## src/rtl/clk_step_pkg.sv

```systemverilog
// Shared constants and types for the clock-source stage feeding the JK flip-flop experiment.
package clk_step_pkg;

  localparam logic MODE_FREE = 1'b0;
  localparam logic MODE_STEP = 1'b1;

  localparam int DEF_DIV_HALF   = 27000000;
  localparam int DEF_DEB_CYCLES = 270000;
  localparam int DEF_PULSE_LEN  = 1350000;
  localparam int DEF_CNT_W      = 27;

  typedef enum logic [1:0] {
    IDLE,
    PRESS_WAIT,
    HELD,
    RELEASE_WAIT
  } deb_state_t;

endpackage

```

## src/rtl/clk_step_gen_if.sv

```systemverilog
// Switch/button inputs and clock outputs of the clock-source stage.
interface clk_step_gen_if;

  logic CLKen;
  logic MODE;
  logic CP;
  logic CLKout;
  logic STEPBUSY;

  modport master (output CLKen, MODE, CP, input CLKout, STEPBUSY);
  modport slave  (input CLKen, MODE, CP, output CLKout, STEPBUSY);

endinterface

```

## src/rtl/btn_debounce.sv

```systemverilog
// Push-button synchronizer and debounce FSM; emits one press_req pulse per physical press.
module btn_debounce
  import clk_step_pkg::*;
#(
  parameter int DEB_CYCLES = DEF_DEB_CYCLES,
  parameter int CNT_W      = DEF_CNT_W
) (
  input  logic exCLK,
  input  logic RST,
  input  logic btn,
  output logic press_req
);

  localparam logic [CNT_W-1:0] DEB_LAST = CNT_W'(DEB_CYCLES - 1);
  localparam logic [CNT_W-1:0] ONE      = CNT_W'(1);

  logic [1:0]       sync_reg;
  logic [1:0]       vld_reg;
  logic             armed_reg, armed_next;
  deb_state_t       state_reg, state_next;
  logic [CNT_W-1:0] cnt_reg, cnt_next;
  logic             press_reg, press_next;
  logic             cp_s;

  assign cp_s      = sync_reg[1];
  assign press_req = press_reg;

  always_ff @(posedge exCLK) begin
    if (RST) begin
      sync_reg  <= '0;
      vld_reg   <= '0;
      armed_reg <= 1'b0;
      state_reg <= IDLE;
      cnt_reg   <= '0;
      press_reg <= 1'b0;
    end else begin
      sync_reg  <= {sync_reg[0], btn};
      vld_reg   <= {vld_reg[0], 1'b1};
      armed_reg <= armed_next;
      state_reg <= state_next;
      cnt_reg   <= cnt_next;
      press_reg <= press_next;
    end
  end

  // A button already held through reset must be released before it can count as a press.
  always_comb begin
    state_next = state_reg;
    cnt_next   = cnt_reg;
    press_next = 1'b0;
    armed_next = armed_reg | (vld_reg[1] & ~cp_s);
    case (state_reg)
      IDLE: begin
        if (cp_s && armed_reg) begin
          if (DEB_LAST == '0) begin
            state_next = HELD;
            press_next = 1'b1;
          end else begin
            state_next = PRESS_WAIT;
            cnt_next   = ONE;
          end
        end
      end
      PRESS_WAIT: begin
        if (!cp_s) begin
          state_next = IDLE;
          cnt_next   = '0;
        end else if (cnt_reg == DEB_LAST) begin
          state_next = HELD;
          cnt_next   = '0;
          press_next = 1'b1;
        end else begin
          cnt_next = cnt_reg + ONE;
        end
      end
      HELD: begin
        if (!cp_s) begin
          if (DEB_LAST == '0) begin
            state_next = IDLE;
          end else begin
            state_next = RELEASE_WAIT;
            cnt_next   = ONE;
          end
        end
      end
      RELEASE_WAIT: begin
        if (cp_s) begin
          state_next = HELD;
          cnt_next   = '0;
        end else if (cnt_reg == DEB_LAST) begin
          state_next = IDLE;
          cnt_next   = '0;
        end else begin
          cnt_next = cnt_reg + ONE;
        end
      end
      default: begin
        state_next = IDLE;
        cnt_next   = '0;
      end
    endcase
  end

endmodule

```

## src/rtl/clk_step_gen.sv

```systemverilog
// Free-running divided clock or debounced single-step pulses, gated so that
// the downstream flip-flop stage only ever sees full-width high phases.
module clk_step_gen
  import clk_step_pkg::*;
#(
  parameter int DIV_HALF   = DEF_DIV_HALF,
  parameter int DEB_CYCLES = DEF_DEB_CYCLES,
  parameter int PULSE_LEN  = DEF_PULSE_LEN,
  parameter int CNT_W      = DEF_CNT_W
) (
  input logic           exCLK,
  input logic           RST,
  clk_step_gen_if.slave bus
);

  localparam logic [CNT_W-1:0] DIV_LAST   = CNT_W'(DIV_HALF);
  localparam logic [CNT_W-1:0] PULSE_LAST = CNT_W'(PULSE_LEN - 1);
  localparam logic [CNT_W-1:0] ONE        = CNT_W'(1);

  logic [1:0]       en_sync_reg;
  logic [1:0]       mode_sync_reg;
  logic [CNT_W-1:0] div_cnt_reg;
  logic [CNT_W-1:0] pulse_cnt_reg;
  logic             phase_reg;
  logic             en_q_reg;
  logic             mode_q_reg;
  logic             clkout_reg;
  logic             busy_reg;
  logic             press_req;
  logic             gate_open;

  btn_debounce #(
    .DEB_CYCLES (DEB_CYCLES),
    .CNT_W      (CNT_W)
  ) u_deb (
    .exCLK     (exCLK),
    .RST       (RST),
    .btn       (bus.CP),
    .press_req (press_req)
  );

  // Enable and mode may only change while the output is idle low and the divider is in its low phase.
  assign gate_open = !clkout_reg && !busy_reg && !phase_reg;

  always_ff @(posedge exCLK) begin
    if (RST) begin
      en_sync_reg   <= '0;
      mode_sync_reg <= '0;
      div_cnt_reg   <= '0;
      pulse_cnt_reg <= '0;
      phase_reg     <= 1'b0;
      en_q_reg      <= 1'b0;
      mode_q_reg    <= MODE_FREE;
      clkout_reg    <= 1'b0;
      busy_reg      <= 1'b0;
    end else begin
      en_sync_reg   <= {en_sync_reg[0], bus.CLKen};
      mode_sync_reg <= {mode_sync_reg[0], bus.MODE};

      if (div_cnt_reg == DIV_LAST) begin
        div_cnt_reg <= '0;
        phase_reg   <= ~phase_reg;
      end else begin
        div_cnt_reg <= div_cnt_reg + ONE;
      end

      if (gate_open) begin
        en_q_reg   <= en_sync_reg[1];
        mode_q_reg <= mode_sync_reg[1];
      end

      if (mode_q_reg == MODE_STEP) begin
        if (busy_reg) begin
          if (pulse_cnt_reg == PULSE_LAST) begin
            busy_reg      <= 1'b0;
            clkout_reg    <= 1'b0;
            pulse_cnt_reg <= '0;
          end else begin
            pulse_cnt_reg <= pulse_cnt_reg + ONE;
          end
        end else if (press_req && en_q_reg) begin
          busy_reg      <= 1'b1;
          clkout_reg    <= 1'b1;
          pulse_cnt_reg <= '0;
        end
      end else begin
        clkout_reg    <= phase_reg & en_q_reg;
        busy_reg      <= 1'b0;
        pulse_cnt_reg <= '0;
      end
    end
  end

  assign bus.CLKout   = clkout_reg;
  assign bus.STEPBUSY = busy_reg;

endmodule

```

## src/flat_wrapper.sv

```systemverilog
// flat-port wrapper written by rule: the top's interface ports become plain ports
module clk_step_gen_flat import clk_step_pkg::*;
#(
  parameter int DIV_HALF   = DEF_DIV_HALF,
  parameter int DEB_CYCLES = DEF_DEB_CYCLES,
  parameter int PULSE_LEN  = DEF_PULSE_LEN,
  parameter int CNT_W      = DEF_CNT_W
)
  (exCLK, RST, bus_CLKen, bus_MODE, bus_CP, bus_CLKout, bus_STEPBUSY);
  clk_step_gen_if bus_i ();
  input logic exCLK;
  input logic RST;
  input wire logic [$bits(bus_i.CLKen)-1:0] bus_CLKen;
  input wire logic [$bits(bus_i.MODE)-1:0] bus_MODE;
  input wire logic [$bits(bus_i.CP)-1:0] bus_CP;
  output wire logic [$bits(bus_i.CLKout)-1:0] bus_CLKout;
  output wire logic [$bits(bus_i.STEPBUSY)-1:0] bus_STEPBUSY;
  assign bus_i.CLKen = bus_CLKen;
  assign bus_i.MODE = bus_MODE;
  assign bus_i.CP = bus_CP;
  assign bus_CLKout = bus_i.CLKout;
  assign bus_STEPBUSY = bus_i.STEPBUSY;
  clk_step_gen #(.DIV_HALF(DIV_HALF), .DEB_CYCLES(DEB_CYCLES), .PULSE_LEN(PULSE_LEN), .CNT_W(CNT_W)) u_core (.exCLK(exCLK), .RST(RST), .bus(bus_i));
endmodule
```

## config.mk

```make
export PLATFORM = asap7
export DESIGN_NAME = clk_step_gen_flat
export DESIGN_NICKNAME = d
export VERILOG_FILES = /design/src/rtl/clk_step_pkg.sv /design/src/rtl/clk_step_gen_if.sv /design/src/rtl/btn_debounce.sv /design/src/rtl/clk_step_gen.sv /design/src/flat_wrapper.sv
export SDC_FILE = /design/constraint.sdc
export NUM_CORES = 1
export LEC_CHECK = 0
export ABC_CLOCK_PERIOD_IN_PS = 309
export BUFFER_PORTS_ARGS = -buffer_cell BUFx2_ASAP7_75t_R
export CORE_ASPECT_RATIO = 0.5
export CORE_MARGIN = 2.5
export CORE_UTILIZATION = 59
export CORNER = BC
export DETAILED_ROUTE_END_ITERATION = 8
export GPL_TIMING_DRIVEN = 0
export PLACE_DENSITY = 0.82
export RECOVER_POWER = 100
export SLEW_MARGIN = 20
export SYNTH_ARGS = -nofsm -noshare
export SYNTH_HDL_FRONTEND = slang
export SYNTH_SLANG_ARGS = --single-unit
```

## constraint.sdc

```tcl
# times in ps, capacitances in fF
create_clock -name exCLK -period 309 [get_ports exCLK]
set_input_delay 15.45 -clock exCLK [delete_from_list [all_inputs] [get_ports exCLK]]
set_output_delay 15.45 -clock exCLK [all_outputs]
set_load 0.5 [all_outputs]
```

==> results.tsv <==
metric	value	unit
cts.sinks	98	
n_antenna_cell	0	
first_global_vias	4037	
cts_tree	built	
initial_core_util	61.1	%
slowest_stage	DFFHQNx1	
grt_pass1_wl	1.71	mm
max_clock_freq	3900	MHz
max-slew-margin-rel	84.4	%
critPathMaxStageDelay	52	ps
row_count	27	
synthTopCellsByArea	DFFHQNx1 43%, OR3x1 5.9%, AND3x1 5.6%	
die_x	20.0	um
cp-startpoint	u_core.div_cnt_reg[0]	
powerDensity	12000	nW/um2
ir_worst_vdd	0.00386	V
mostFrequentLayoutCell	DFFHQNx1	
slew_violations	0	
hold_viol	0	
ys_seq_area_share	42.9	%
clkLatencyLatePin	50	ps
hold_slack	8.61	ps
syn-num-nets	502	
dr.pass1.iters	3	
synth_warnings	1	
cp.arrival	298	ps
place.gp.congestion	0.517	
grt_max_degree	17	
layout-drive-gt1-share	27.7	%
core	109	um2
post-dp-hpwl	700	um
die_h	12.5	um
drtIter0Drc	115	
cp-start-kind	register	
drc	0	
cts.repair.resized	0	
netlist_area	66.6	um2
finalClockSkew	3.66	ps
synth_cell_types	29	
h-tree-depth	3	
grt_overflow	0	
syn_avg_cell_area	0.134	um2
end_kind	register	
routed_via_density	7.23	
cp_cell_sequence	OR5x1 -> OR4x1 -> BUFx2 -> OR4x1 -> NOR2x1 -> XNOR2x2 -> AND2x2	
ant_nets	0	
p_leak	44.7	nW
synth_largest_area_cell	DFFHQNx1	
die_area	251	um2
timing.rr.start	u_core.div_cnt_reg[0]	
cp.required	351	ps
fillers	533	
critical_path_class	reg -> reg	
fin_nets	530	
pin_count	7	
crit_fanout	10	
rsz0062_at_grt	no	
grt.total_usage	4.99	%
areaGrowthSynthToFinish	7.96	%
cts_buffers	9	
io_buffer_count	6	
layout_common_cells	98 x DFFHQNx1, 45 x OR3x1, 43 x AND3x1	
min_period	256	ps
routedWlPerCell	1.69	um
hp-start	RST	
ys_seq_elements	98	
hold_path_class	in -> reg	
finalSetupViolations	0	
worst_pin_slew	49.9	ps
finalCritPeriodShare	82.9	%
drv_cap	0	
hold_buffers	11	
num_vias	4220	
clkSlewWorstSetupHoldPaths	23	ps
wl	989	um
finalSetupTns	0	ps
status	completed	
postSynthCellCount	497	
post-cts-setup-buffers	0	
cts_buffer_depth	2	
cp_common_cell	OR4x1	
yosys.area.top_type_share	42.9	%
final_util	66.0	%
cts_root_buffer	BUFx4	
## routing by layer
metal | track usage, % | wire length, um | up-vias | part of all wire (%)
M4 | 1.65 | 61 | 13 | 6.2
M7 | 0 | 0 | - | 0
M2 | 11.0 | 424 | 2268 | 43
M3 | 10.3 | 486 | 145 | 49
M5 | 1.11 | 16 | 0 | 1.6
M6 | 0 | 0 | 0 | 0
M1 | - | - | 1794 | -
## power breakdown
| group | switching (W) | leakage [nW] | internal (W) |
|---|---|---|---|
| registers | 0.00000411 | 16.1 | 0.000478 |
| clock network | 0.000170 | 2.06 | 0.000188 |
| logic | 0.0000134 | 26.6 | 0.0000124 |
| total | 0.000187 | 44.7 | 0.000679 |
## worst max-delay path, delay by kind of cell, from the launching register on
| family | cells | cell delay [ps] |
|---|---|---|
| and+or+nand+nor | 5 | 145 |
| buffers and inverters | 1 | 27 |
| xor gates and xnor gates | 1 | 21 |
| DFF | 1 | 52 |
## cell families (layout without fill, tap and decap cells)
family                    after synthesis  in the layout  share of synthesized area (%)
AOI/OAI and AO/OA                      73             73                           12.4
xor gates and xnor gates               19             19                           4.57
buffers and inverters                  50             83                           4.22
DFF                                    98             98                           42.9
and+or+nand+nor                       257            257                           35.9
## cell type report
cell class	instances	area (um2)	share of cell area (%)
multi-input combinational	349	35.3	49.0
sequential	98	28.6	39.7
clock buffer	14	2.13	2.96
tap	54	1.57	2.19
inverter	32	1.40	1.95
buffer	18	1.34	1.86
timing repair buffer	17	1.24	1.72
clock inverter	2	0.437	0.608
## synth_stat cells
cell type and count:
OA211x2 9, NAND3x1 1, AO22x1 1, OA22x2 1, AOI21x1 11, OR5x1 16
NAND2x1 42, NOR3x1 6, NOR2x1 22, INVx1 32, XOR2x2 15, AOI211x1 1
DFFHQNx1 98, BUFx4 1, BUFx6f 1, OR4x1 21, OA31x2 2, BUFx2 16
AO21x1 13, XNOR2x2 4, OR2x2 25, OR3x1 45, AND5x1 3, OAI21x1 22
AND4x1 6, AND3x2 1, OA21x2 13, AND2x2 26, AND3x1 43
## final timing paths
path	cells past startpoint	endpoint	slack [ps]
worst max-delay path	7	u_core.div_cnt_reg[22]	53
worst min register to register	1	u_core.u_deb.sync_reg[1]	32
worst min-delay path	4	u_core.mode_sync_reg[1]	9
worst max register to register	7	u_core.div_cnt_reg[22]	53
## metrics by stage
step           setup slack, ps  cells  area (um2)  total power, W
2_1_floorplan             69.2    497        66.6        0.000521
3_3_place_gp              58.8    557        68.7        0.000525
3_5_place_dp              58.0    557        68.7        0.000525
4_1_cts                   60.8    584        72.0        0.000870
5_1_grt                   45.6    584        72.0        0.000885
6_report                  52.9    584        72.0        0.000866
Power figures use the tool's default switching activity.
